<file path="src/rtl/wb_slave_regfile.sv">
// Wishbone B4 classic-cycle slave with NUM_REGS byte-lane-writable registers and WAIT_STATES wait cycles.
// Define WB_SLAVE_REGFILE_ERR_EN to terminate out-of-range accesses with err_o instead of ack_o.
module wb_slave_regfile #(
  parameter int unsigned ADDR_WIDTH  = 16,
  parameter int unsigned DATA_WIDTH  = 32,
  parameter int unsigned GRANULE     = 8,
  parameter int unsigned NUM_REGS    = 8,
  parameter int unsigned WAIT_STATES = 0
) (
  input  logic                          clk_i,
  input  logic                          rst_i,
  input  logic [ADDR_WIDTH-1:0]         adr_i,
  input  logic [DATA_WIDTH-1:0]         dat_i,
  output logic [DATA_WIDTH-1:0]         dat_o,
  input  logic [DATA_WIDTH/GRANULE-1:0] sel_i,
  input  logic                          we_i,
  input  logic                          cyc_i,
  input  logic                          stb_i,
  output logic                          ack_o,
  output logic                          err_o
);

  localparam int unsigned SEL_WIDTH = DATA_WIDTH / GRANULE;
  localparam int unsigned LSB       = $clog2(SEL_WIDTH);
  localparam int unsigned IDX_W     = $clog2(NUM_REGS);
  localparam int unsigned CNT_W     = 4;

  typedef enum logic [1:0] {
    S_IDLE = 2'd0,
    S_WAIT = 2'd1,
    S_ACK  = 2'd2
  } state_t;

  state_t                r_state;
  state_t                w_state_nxt;
  logic [CNT_W-1:0]      r_cnt;
  logic [CNT_W-1:0]      w_cnt_nxt;
  logic                  w_commit;
  logic                  w_req;
  logic                  w_oor;
  logic [IDX_W-1:0]      w_idx;
  logic [DATA_WIDTH-1:0] w_mask;
  logic [DATA_WIDTH-1:0] r_regs [NUM_REGS];
  logic [DATA_WIDTH-1:0] r_dat;
  logic                  r_ack;

  assign w_req = cyc_i & stb_i;
  assign w_idx = adr_i[LSB +: IDX_W];
  // Any address bit above the index field set means the access misses the bank.
  assign w_oor = |(adr_i >> (LSB + IDX_W));

  // Expand byte-lane selects into a bit mask.
  always_comb begin
    w_mask = '0;
    for (int k = 0; k < SEL_WIDTH; k++) begin
      w_mask[k*GRANULE +: GRANULE] = {GRANULE{sel_i[k]}};
    end
  end

  // Next-state: w_commit marks the edge that enters ACK, where the transfer takes effect.
  always_comb begin
    w_state_nxt = r_state;
    w_cnt_nxt   = r_cnt;
    w_commit    = 1'b0;
    case (r_state)
      S_IDLE: begin
        if (w_req) begin
          if (WAIT_STATES == 0) begin
            w_state_nxt = S_ACK;
            w_commit    = 1'b1;
          end else begin
            w_state_nxt = S_WAIT;
            w_cnt_nxt   = CNT_W'(WAIT_STATES - 1);
          end
        end
      end
      S_WAIT: begin
        if (!w_req) begin
          w_state_nxt = S_IDLE;
          w_cnt_nxt   = '0;
        end else if (r_cnt == '0) begin
          w_state_nxt = S_ACK;
          w_commit    = 1'b1;
        end else begin
          w_cnt_nxt = r_cnt - CNT_W'(1);
        end
      end
      S_ACK:   w_state_nxt = S_IDLE;
      default: w_state_nxt = S_IDLE;
    endcase
  end

  always_ff @(posedge clk_i or posedge rst_i) begin
    if (rst_i) begin
      r_state <= S_IDLE;
      r_cnt   <= '0;
    end else begin
      r_state <= w_state_nxt;
      r_cnt   <= w_cnt_nxt;
    end
  end

  // Register bank and read data; both only change on the committing edge.
  always_ff @(posedge clk_i or posedge rst_i) begin
    if (rst_i) begin
      for (int i = 0; i < NUM_REGS; i++) begin
        r_regs[i] <= '0;
      end
      r_dat <= '0;
    end else if (w_commit) begin
      if (we_i) begin
        if (!w_oor) begin
          r_regs[w_idx] <= (r_regs[w_idx] & ~w_mask) | (dat_i & w_mask);
        end
      end else begin
`ifdef WB_SLAVE_REGFILE_ERR_EN
        if (!w_oor) begin
          r_dat <= r_regs[w_idx] & w_mask;
        end
`else
        r_dat <= w_oor ? '0 : (r_regs[w_idx] & w_mask);
`endif
      end
    end
  end

`ifdef WB_SLAVE_REGFILE_ERR_EN
  logic r_err;

  always_ff @(posedge clk_i or posedge rst_i) begin
    if (rst_i) begin
      r_ack <= 1'b0;
      r_err <= 1'b0;
    end else begin
      r_ack <= w_commit & ~w_oor;
      r_err <= w_commit & w_oor;
    end
  end

  assign err_o = r_err;
`else
  always_ff @(posedge clk_i or posedge rst_i) begin
    if (rst_i) begin
      r_ack <= 1'b0;
    end else begin
      r_ack <= w_commit;
    end
  end

  assign err_o = 1'b0;
`endif

  assign ack_o = r_ack;
  assign dat_o = r_dat;

endmodule

</file>
<file path="config.mk">
export PLATFORM = asap7
export DESIGN_NAME = wb_slave_regfile
export DESIGN_NICKNAME = d
export VERILOG_FILES = /design/src/rtl/wb_slave_regfile.sv
export SDC_FILE = /design/constraint.sdc
export NUM_CORES = 1
export LEC_CHECK = 0
export ABC_AREA = 1
export BUFFER_PORTS_ARGS = -buffer_cell BUFx2_ASAP7_75t_R
export CORE_MARGIN = 0.75
export CORE_UTILIZATION = 60
export CORNER = BC
export DETAILED_ROUTE_END_ITERATION = 7
export GPL_ROUTABILITY_DRIVEN = 0
export PLACE_DENSITY = 0.86
export SYNTH_ARGS = -nofsm -noshare
export SYNTH_HDL_FRONTEND = slang
export SYNTH_SLANG_ARGS = --single-unit
</file>
<file path="constraint.sdc">
# times in ps, capacitances in fF
create_clock -name clk_i -period 1855 [get_ports clk_i]
set_input_delay 185.5 -clock clk_i [delete_from_list [all_inputs] [get_ports clk_i]]
set_output_delay 185.5 -clock clk_i [all_outputs]
set_load 1 [all_outputs]
</file>
# Word level (Yosys, flattened, before mapping)
# Cells that the tools add are included.
totals:
  regBits: 295
  in_bits: 57
  out_inout_bits: 34
  wordCells: 53
classes:
  add_sub_neg: 1
  n_lt_le_gt_ge: 2
  n_eq_ne: 4
  muxes: 17
  bitwise: 9
  reduce_logical: 8
ops:
  columns: ["operator", "count"]
  rows:
  - ["256-bit bitwise mux", 1]
  - ["32-bit 2-to-1 mux", 4]
  - ["32-bit bitwise AND", 3]
  - ["32-bit binary-select mux with 3-bit select", 1]
  - ["32-bit demux with 3-bit select", 1]
  - ["32-bit NOT", 1]
  - ["32-bit bitwise OR", 1]
  - ["11-bit OR reduction", 1]
  - ["4-bit 2-to-1 mux", 2]
  - ["2-bit 2-to-1 mux", 3]
  - ["2-bit AND reduction", 3]
  - ["4-bit >= comparator, second input constant", 1]
  - ["4-bit logical NOT", 1]
  - ["4-bit by 1-bit less-than comparator with 1-bit output, second input constant", 1]
  - ["2-bit != test, second input constant", 2]
  - ["3-bit NOT with 4-bit output", 1]
  - ["2-bit one-hot mux with 2 select lines", 1]
  - ["4-bit by 1-bit subtractor with 4-bit output, second input constant", 1]
  - ["1-bit 2-to-1 mux", 3]
  - ["3-bit != test, second input constant", 1]
  - ["3-bit AND reduction", 1]
  - ["2-bit by 1-bit equality test with 1-bit output, second input constant", 1]
  - ["2-bit logical NOT", 1]
  - ["1-bit NOT", 2]
  - ["other kinds (3)", 3]

# Depth between registers and ports, before layout
# Gate-level depths: netlist (run 1).
logic_depth:
  word_depth: 7
  mapped_depth: 10
  ltp_nobuf: 7

# Worst setup path before layout (run 1)
# No wires, ideal clock.
synth_timing:
  kind: "input -> register"
  startpoint: "in adr_i[3]"
  endpoint: "reg r_regs[100] (netlist bit)"
  setup_ps: 15.4
  arrival_ps: 319.7
  required_time_ps: 1839.6
  setup_slack_ps: 1519.8
  path_stages: 9
  n_path_buf: 3
  path_cell_list: "BUFx3 INVx3 BUFx6f BUFx4f AOI21x1 OAI21x1 NAND2x1 AOI21x1 OAI21x1"
synth_via:
  elab_chain_cells: 7
  elab_cells_between_ends: 12
  classes_between: "2 x order compare; 6 x mux; 3 x bitwise; 1 x reduce/logical"
synth_lines:
  columns: ["item", "line", "source"]
  rows:
  - ["from (decl)", "12", "input logic [ADDR_WIDTH-1:0] adr_i,"]
  - ["3-bit NOT with 4-bit output *", "113", "r_regs[w_idx] <= (r_regs[w_idx] & ~w_mask) | (dat_i & w_mask);"]
  - ["32-bit binary-select mux with 3-bit select", "113", null]
  - ["32-bit 2-to-1 mux (not written as such) (2 in series)", "113", null]
  - ["32-bit bitwise AND", "113", null]
  - ["32-bit bitwise OR", "113", null]
  - ["256-bit bitwise mux *", "113", null]
  - ["to (signal, indexed assignment)", "113", null]
  - ["to (decl)", "43", "logic [DATA_WIDTH-1:0] r_regs [NUM_REGS];"]
# Mark *: on every way between the ends. The rest lies on a longest branch, timed or not. The select of a mux whose other input is x is not followed.
# A chain may end at the register's enable or synchronous reset.

# Worst setup path in the final report (run 1)
layout_timing:
  startpoint: "in adr_i[3]"
  endpoint: "reg r_regs[76] (netlist bit)"
# Same word-level chain as after synthesis.

==> flow_metrics.py, run 1 <==
metrics = {
    "timing": {
        "worst_hold_slack_ps": 40.03,
        "fin_crit_sh_pct": 30.00,
        "fin_skew_ps": 4.890,
        "maxSlewViolCount": 56,
        "hold_violations": 0,
        "fmax_ghz": 1.797,
        "rsz0062_at_grt": "no",
        "slew_headroom_pct": -16.15,
        "tightest_slew_ps": 371.7,
        "finalSetupViolCount": 0,
        "tns_ps": 0,
        "period_minus_slack_ps": 556.4,
        "finalWorstSetupSlack_ps": 1299,
    },
    "finish": {
        "diodes": 0,
        "multi_input_area_sq_um": 123.8,
        "area_growth_pct": 6.626,
        "final-seq-area_sq_um": 109.9,
        "fin_nets": 2273,
        "fillers": 2195,
        "drive_gt1_share_pct": 9.736,
    },
    "place": {
        "place_ws_ps": 1239,
        "place_hpwl_microns": 3162,
        "io_buffers": 87,
    },
    "yosys": {
        "ys.flop_type": "DFFASRHQNx1",
        "yosys_warnings": 1,
        "mappedNetlistArea_sq_um": 265.4,
        "synth_seq_cells": 290,
        "syn-mean-instance-area_sq_um": 0.1375,
        "syn-instance-count": 1930,
        "ys_seq_area_share_pct": 41.43,
        "async_flop_share_pct": 100.0,
        "ys_types": 24,
    },
    "clocking": {
        "cts_tree": "done",
        "cts_buffers": 35,
        "cts_htree_levels": 2,
        "cts_setup_buffers": 0,
        "cts_hold_buffers": 0,
        "clkTransAtPathRegs_ps": 12,
        "postCtsResizedCells": 0,
        "clkSinkCount": 290,
        "insertion_delay_ps": 75,
        "clockBufferDepth": 3,
        "cts_root_buf": "BUFx4",
    },
    "critical_path": {
        "cp-startpoint": "adr_i[3]",
        "start_kind": "input pin",
        "crit_type": "in2reg",
        "end_kind": "flop",
        "cp_top_family": "buffers and inverters",
        "reg2reg_from": "r_state[1]",
        "path_buf_inv": 4,
        "cp.required_ps": 1910,
        "crit_slowest_cell": "INVx3",
        "cpPeakStageDelay_ps": 80,
        "path_cells": "BUFx2, INVx3, BUFx3, AND3x1, INVx1, OR2x2, OAI21x1",
        "cp.arrival_ps": 612,
        "cp_max_fo": 43,
    },
    "floorplan": {
        "die-area_sq_um": 507.6,
        "die_x_microns": 22.53,
        "pin_count": 91,
        "rows": 77,
        "start_util_pct": 60.76,
        "fp.coreArea_sq_um": 436.7,
        "die_y_microns": 22.53,
    },
    "global_routing": {
        "track_usage_pct": 13.42,
        "grt-ovfl-total": 0,
        "grt_max_degree": 125,
        "grt_pass1_wl_microns": 8693,
        "grt_pass1_vias": 16560,
    },
    "status": {
        "violations": "max-slew violations",
        "status": "finished with violations",
    },
    "hold_path": {
        "hold_path_class": "reg2reg",
        "holdCritStartpoint": "r_state[1]",
    },
    "route": {
        "drc": 0,
        "avgViaCountPerCell": 7.484,
        "vias": 17910,
        "first_pass_iters": 4,
        "wl_per_cell_microns": 2.310,
        "drt-total-wl_microns": 5528,
        "first_iter_violations": 413,
        "final_antenna_net_count": 0,
    },
    "flow_run": {
        "maxCapViolations": 0,
    },
    "power_and_ir_drop": {
        "peakVddDrop_uv": 708.4,
        "power_w": 0.0003672,
        "p_leak_nw": 139.8,
        "powerDensity_mw_per_mm2": 1298,
    },
}
[through the flow]
step                cells  area (sq um)  utilization, %
finish               2393         282.9           64.79
global route         2393         282.9           64.79
CTS                  2393         282.9           64.79
detailed placement   2333         274.3           62.81
global placement     2333         274.3           62.81
floorplan            2219         278.0               -
[cell usage after synthesis (10+ instances only)]
cell	n	area share, %
AND2x2	34	1.1
AND3x1	10	0.33
AOI21x1	160	7.0
BUFx12f	11	1.1
BUFx2	38	1.0
BUFx3	41	1.4
BUFx4f	18	0.79
BUFx6f	35	1.9
DFFASRHQNx1	290	41
INVx1	332	5.5
NAND2x1	321	11
OAI21x1	608	27
[cells in the final DEF, fill, tap and decap left out, types with 8 or more instances in the layout]
| cell | n |
|---|---|
| AND2x2 | 34 |
| AND3x1 | 10 |
| BUFx3 | 12 |
| BUFx8 | 39 |
| OR2x2 | 8 |
| AOI21x1 | 160 |
| BUFx2 | 98 |
| TIEHIx1 | 290 |
| NAND2x1 | 321 |
| INVx1 | 331 |
| OAI21x1 | 608 |
| DFFASRHQNx1 | 290 |
[per-layer routing]
layer / vias to the layer above / GRT usage [%] / wire (microns) / share of wire [%]
M7: - / 0 / 0 / 0
M6: 0 / 0 / 0 / 0
M5: 0 / 2.159 / 115 / 2.1
M4: 113 / 3.284 / 805 / 15
M3: 1404 / 28.77 / 2882 / 52
M2: 10000 / 31.26 / 1724 / 31
M1: 6389 / - / - / -
[power by group]
group	leakage (nW)	switching [W]	internal (W)
registers	28.8	0.0000000479	0.000127
clock network	7.21	0.0000854	0.000113
logic	104	0.0000359	0.00000540
total	140	0.000121	0.000246
[layout make-up]
type                            instances  area share, %
Clock buffer                           57          2.984
Clock inverter                          3        0.07730
Inverter                              341          5.359
Multi-Input combinational cell       1153          43.74
Sequential cell                       290          38.85
Tap cell                              154          1.587
Tie cell                              291          4.499
Timing Repair Buffer                  104          2.896
[flip-flops by register name, indices dropped and copies added (netlist names)]
name / cells
dat_o: 32
r_state: 1
ack_o: 1
r_regs: 256
[cell families (layout without fill, tap and decap cells)]
group	after synthesis	count (layout)	synth area share, %
buffers and inverters	485	505	11.95
flip-flops	290	290	41.43
AND/OR/NAND/NOR	385	385	12.84
AO/OA/AOI/OAI	768	768	33.76
other	2	291	0.03297
[worst reg2reg max path, delay by kind of cell, from the launching register on]
family / cells / stage delay, ps
buffers and inverters: 2 / 159
AND/OR/NAND/NOR: 3 / 84
AO/OA/AOI/OAI: 2 / 79
flip-flops: 1 / 43
[final timing paths]
check	slack (ps)	cells after the start	to
setup / recovery	1299	7	r_regs[76]
hold / removal	40	1	ack_o
setup reg to reg	1474	7	r_regs[87]
hold reg to reg	40	1	ack_o
max in group asynchronous	1541	3	dat_o[22]
min in group asynchronous	134	2	r_regs[133]
Power figures use the tool's default switching activity.
==> inputs of run 2 (changes only) <==
- CORE_UTILIZATION: 60 -> 56
- PLACE_DENSITY: 0.86 -> 0.85
- clock period: 1855 -> 500 ps (I/O delays scaled with it)
==> flow_metrics.py, run 2 (same netlist as run 1, synthesis figures left out) <==
metrics = {
    "status": {
        "status": "finished clean",
    },
    "critical_path": {
        "reg2reg_from": "r_state[1]",
        "r2r_slack_ps": 204,
        "cp_top_family": "buffers and inverters",
        "start_kind": "input pin",
        "cp_max_fo": 55,
        "path_buf_inv": 4,
        "cp.required_ps": 547,
        "cp.arrival_ps": 395,
        "cpPeakStageDelay_ps": 91,
        "crit_slowest_cell": "OR2x2",
        "r2r_end": "r_regs[239]",
        "cp_common_cell": "BUFx3",
        "crit_type": "in2reg",
        "end_kind": "flop",
        "rr_worst_depth": 5,
        "path_cells": "BUFx3, INVx5, AND3x1, INVx2, BUFx3, OR2x2, OAI21x1",
    },
    "route": {
        "m4_length_microns": 757,
        "first_pass_iters": 4,
        "final_antenna_net_count": 0,
        "wl_per_cell_microns": 2.273,
        "drt-total-wl_microns": 5404,
        "avgViaCountPerCell": 7.449,
        "wl_m3_microns": 2793,
        "m2Wirelength_microns": 1735,
        "drc": 0,
        "vias": 17710,
        "highest_layer": "M5",
        "first_iter_violations": 295,
    },
    "global_routing": {
        "track_usage_pct": 12.21,
        "grt-ovfl-total": 0,
        "grt_pass1_wl_microns": 8499,
        "grt_max_degree": 114,
        "grt_pass1_vias": 16520,
    },
    "power_and_ir_drop": {
        "p_sw_w": 0.0004414,
        "pwr-share-clk_pct": 50.5,
        "p_leak_nw": 139.9,
        "peakVddDrop_uv": 3288,
        "internal_power_w": 0.0008245,
        "power_w": 0.001266,
        "seqPwrFrac_pct": 37.1,
        "powerDensity_mw_per_mm2": 4491,
        "combPwrFrac_pct": 12.3,
        "swShare_pct": 34.86,
    },
    "clocking": {
        "cts_tree": "done",
        "cts_buffers": 16,
        "clkSinkCount": 290,
        "clkTransAtPathRegs_ps": 14,
        "clockBufferDepth": 3,
        "insertion_delay_ps": 67,
        "cts_root_buf": "BUFx8",
        "cts_htree_levels": 1,
    },
    "timing": {
        "period_minus_slack_ps": 348.0,
        "rsz0062_at_grt": "no",
        "hold_violations": 0,
        "slew_headroom_pct": 31.45,
        "maxSlewViolCount": 0,
        "tns_ps": 0,
        "tightest_slew_ps": 219.4,
        "fin_crit_sh_pct": 69.61,
        "finalSetupViolCount": 0,
        "fin_skew_ps": 8.369,
        "fmax_ghz": 2.873,
    },
    "place": {
        "dpl_cell_area_sq_um": 275.5,
        "place_hpwl_microns": 3197,
        "io_buffers": 87,
    },
    "finish": {
        "diodes": 0,
        "fin_nets": 2265,
        "largest-register": "r_regs",
        "final_cell_mix": "OAI21x1 (608), INVx1 (331), NAND2x1 (321)",
        "area_growth_pct": 6.247,
        "stdcell_area_sq_um": 281.9,
        "final_common_cell": "OAI21x1",
        "drive_gt1_share_pct": 8.841,
        "largest_reg_flops": 256,
    },
    "floorplan": {
        "pin_count": 91,
        "die_x_microns": 23.27,
        "rows": 80,
        "die-area_sq_um": 541.4,
        "fp.coreArea_sq_um": 470.1,
        "die_y_microns": 23.27,
        "start_util_pct": 56.45,
    },
    "hold_path": {
        "hold_path_class": "in2async",
    },
    "flow_run": {
        "maxCapViolations": 0,
    },
}
[run 2: power by group through the flow]
stage | Combinational [W] | Clock (W) | Sequential [W]
4_1_cts | 0.000155 | 0.000643 | 0.000471
5_1_grt | 0.000163 | 0.000665 | 0.000470
3_5_place_dp | 0.000154 | 0 | 0.000483
2_1_floorplan | 0.000143 | 0 | 0.000483
6_report | 0.000156 | 0.000640 | 0.000470
3_3_place_gp | 0.000153 | 0 | 0.000483
[run 2: per-layer routing]
| layer | track usage [%] | vias to the layer above |
|---|---|---|
| M1 | - | 6359 |
| M2 | 28.66 | 9915 |
| M3 | 26.55 | 1332 |
| M4 | 2.502 | 101 |
| M5 | 1.851 | 0 |
| M6 | 0 | 0 |
| M7 | 0 | - |
[run 2: through the flow]
step	instances	setup slack [ps]	hold slack (ps)	util [%]
floorplan	2219	177.2	38.35	-
CTS	2377	173.7	6.097	59.98
global placement	2347	108.3	40.50	58.60
detailed placement	2347	106.5	40.09	58.60
global route	2377	150.3	5.882	59.98
finish	2377	152.0	7.848	59.98
[run 2: cell type report]
| class | count | area, sq um |
|---|---|---|
| well taps | 160 | 4.666 |
| clock buffers | 23 | 5.919 |
| fillers | 2325 | 188.1 |
| clock inverters | 4 | 0.3208 |
| inverters | 341 | 15.19 |
| multi-input cells | 1153 | 123.8 |
| tie cells | 291 | 12.73 |
| repair buffers | 115 | 9.404 |
| flip-flops and latches | 290 | 109.9 |
[run 2: repair_timing]
action	CTS	global route
hold buffers	3	0
endpoints found under the hold margin	2	0
resized for setup	0	0
setup buffers	0	0
[run 2: worst max path at each step]
stage	slack, ps	cells past startpoint	startpoint	endpoint
floorplan	177	1	rst_i	ack_o
global placement	108	7	adr_i[2]	r_regs[254]
detailed placement	106	7	adr_i[2]	r_regs[250]
CTS	174	7	adr_i[2]	r_regs[234]
global route	150	7	adr_i[2]	r_regs[250]
finish	152	7	adr_i[2]	r_regs[250]
==> inputs of run 3 (changes only) <==
- CORE_UTILIZATION: 56 -> 60
- PLACE_DENSITY: 0.85 -> 0.86
- clock period: 500 -> 330 ps (I/O delays scaled with it)
==> flow_metrics.py, run 3 (same netlist as run 1, synthesis figures left out) <==
metrics = {
    "floorplan": {
        "start_util_pct": 60.76,
        "die-area_sq_um": 507.6,
        "pin_count": 91,
        "rows": 77,
        "fp.coreArea_sq_um": 436.7,
        "die_x_microns": 22.53,
        "die_y_microns": 22.53,
    },
    "finish": {
        "fin_nets": 2344,
        "largest-register": "r_regs",
        "area_growth_pct": 9.138,
        "postLayoutCoreUtil_pct": 66.31,
        "largest_reg_flops": 256,
        "diodes": 0,
        "final_common_cell": "OAI21x1",
        "final-seq-area_sq_um": 109.9,
        "stdcell_area_sq_um": 289.6,
        "drive_gt1_share_pct": 12.40,
        "final_cell_mix": "OAI21x1 (608), INVx1 (331), NAND2x1 (321)",
        "fillers": 2159,
        "multi_input_area_sq_um": 123.8,
    },
    "critical_path": {
        "cpPeakStageDelay_ps": 48,
        "cp.arrival_ps": 320,
        "cp.required_ps": 386,
        "crit_slowest_cell": "OR2x2",
        "start_kind": "flop",
        "end_kind": "flop",
        "cp_max_fo": 22,
        "path_cells": "AND3x2, AND2x2, NAND3x2, OR2x2, BUFx6f, OAI21x1",
        "crit_type": "reg2reg",
        "path_buf_inv": 1,
        "cp_top_family": "simple AND/OR/NAND/NOR gates",
    },
    "timing": {
        "tns_ps": 0,
        "finalSetupViolCount": 0,
        "fin_crit_sh_pct": 80.08,
        "tightest_slew_ps": 145.3,
        "fin_skew_ps": 4.784,
        "maxSlewViolCount": 0,
        "period_minus_slack_ps": 264.3,
        "slew_headroom_pct": 54.58,
        "hold_violations": 0,
        "rsz0062_at_grt": "no",
        "fmax_ghz": 3.784,
        "worst_hold_slack_ps": 3.743,
    },
    "power_and_ir_drop": {
        "swShare_pct": 32.98,
        "power_w": 0.002060,
        "combPwrFrac_pct": 12.3,
        "p_sw_w": 0.0006794,
        "powerDensity_mw_per_mm2": 7113,
        "p_leak_nw": 147.1,
        "pwr-share-clk_pct": 53.0,
        "internal_power_w": 0.001380,
        "seqPwrFrac_pct": 34.7,
        "peakVddDrop_uv": 3517,
    },
    "clocking": {
        "cts_root_buf": "BUFx4",
        "cts_buffers": 36,
        "cts_htree_levels": 2,
        "insertion_delay_ps": 74,
        "clkTransAtPathRegs_ps": 12,
        "clockBufferDepth": 3,
        "clkSinkCount": 290,
        "cts_tree": "done",
    },
    "route": {
        "wl_per_cell_microns": 2.211,
        "drt-total-wl_microns": 5441,
        "first_iter_violations": 313,
        "final_antenna_net_count": 0,
        "first_pass_iters": 4,
        "vias": 18080,
        "avgViaCountPerCell": 7.348,
        "drc": 0,
    },
    "global_routing": {
        "grt-ovfl-total": 0,
        "grt_pass1_wl_microns": 8650,
        "grt_max_degree": 85,
        "track_usage_pct": 13.26,
        "grt_pass1_vias": 16670,
    },
    "flow_run": {
        "maxCapViolations": 0,
    },
    "place": {
        "place_hpwl_microns": 3528,
        "io_buffers": 87,
        "dpl_cell_area_sq_um": 278.5,
    },
    "hold_path": {
        "hold_path_class": "in2reg",
    },
    "status": {
        "status": "finished clean",
    },
}
run 3: cell types whose count changed in the layout (fill, tap and decap cells not counted):
| cell | before | now |
|---|---|---|
| BUFx3 | 15 | 35 |
| BUFx4 | 0 | 5 |
| INVx4 | 3 | 1 |
| BUFx8 | 6 | 36 |
| BUFx6f | 11 | 18 |
| BUFx24 | 0 | 1 |
| BUFx2 | 91 | 132 |
| BUFx12 | 1 | 2 |
| BUFx16f | 14 | 1 |
run 3: power by group through the flow:
stage	Combinational (W)	Clock (W)	Sequential [W]
6_report	0.000253	0.00109	0.000715
4_1_cts	0.000247	0.00109	0.000715
3_3_place_gp	0.000240	0	0.000731
2_1_floorplan	0.000217	0	0.000731
3_5_place_dp	0.000241	0	0.000732
5_1_grt	0.000264	0.00114	0.000714
run 3: metal layers:
| metal | wire length [microns] | part of all wire, % | GRT usage (%) | vias up |
|---|---|---|---|---|
| M1 | - | - | - | 6528 |
| M2 | 1698 | 31 | 31.08 | 10090 |
| M3 | 2858 | 53 | 28.51 | 1344 |
| M4 | 760 | 14 | 2.741 | 124 |
| M5 | 123 | 2.3 | 2.366 | 0 |
| M6 | 0 | 0 | 0 | 0 |
| M7 | 0 | 0 | 0 | - |
run 3: tightest hold or removal path, cell delays in order:
cell	delay, ps
BUFx2	11
AND2x2	13
AOI21x1	21
OAI21x1	10
run 3: cell type report:
class	count	share of cell area (%)
inverter	341	5.246
timing repair buffer	174	5.221
multi-input combinational	1153	42.74
clock buffer	56	2.839
tap	154	1.551
sequential	290	37.96
clock inverter	2	0.05034
tie	291	4.395
run 3: what timing repair did:
action,4_1_cts,5_1_grt
gates resized for setup,0,0
setup buffers,0,0
endpoints found under the hold margin,139,38
hold buffers,23,10
run 3: final timing paths:
path                             start     endpoint  slack, ps  depth (start not counted)
min reg2reg                r_regs[221]  r_regs[221]         45                          3
min                           dat_i[6]   r_regs[38]          4                          4
max                         r_state[1]  r_regs[174]         66                          6
min in group asynchronous        rst_i    r_regs[5]         13                          6
max in group asynchronous        rst_i  r_regs[149]        191                          8
max reg2reg                 r_state[1]  r_regs[174]         66                          6
run 3: metrics by stage:
stage	cells	setup slack [ps]
after global routing	2461	57.64
final	2461	65.73
after CTS	2450	73.31
after floorplan	2219	24.21
after global placement	2369	37.43
after detailed placement	2369	31.01
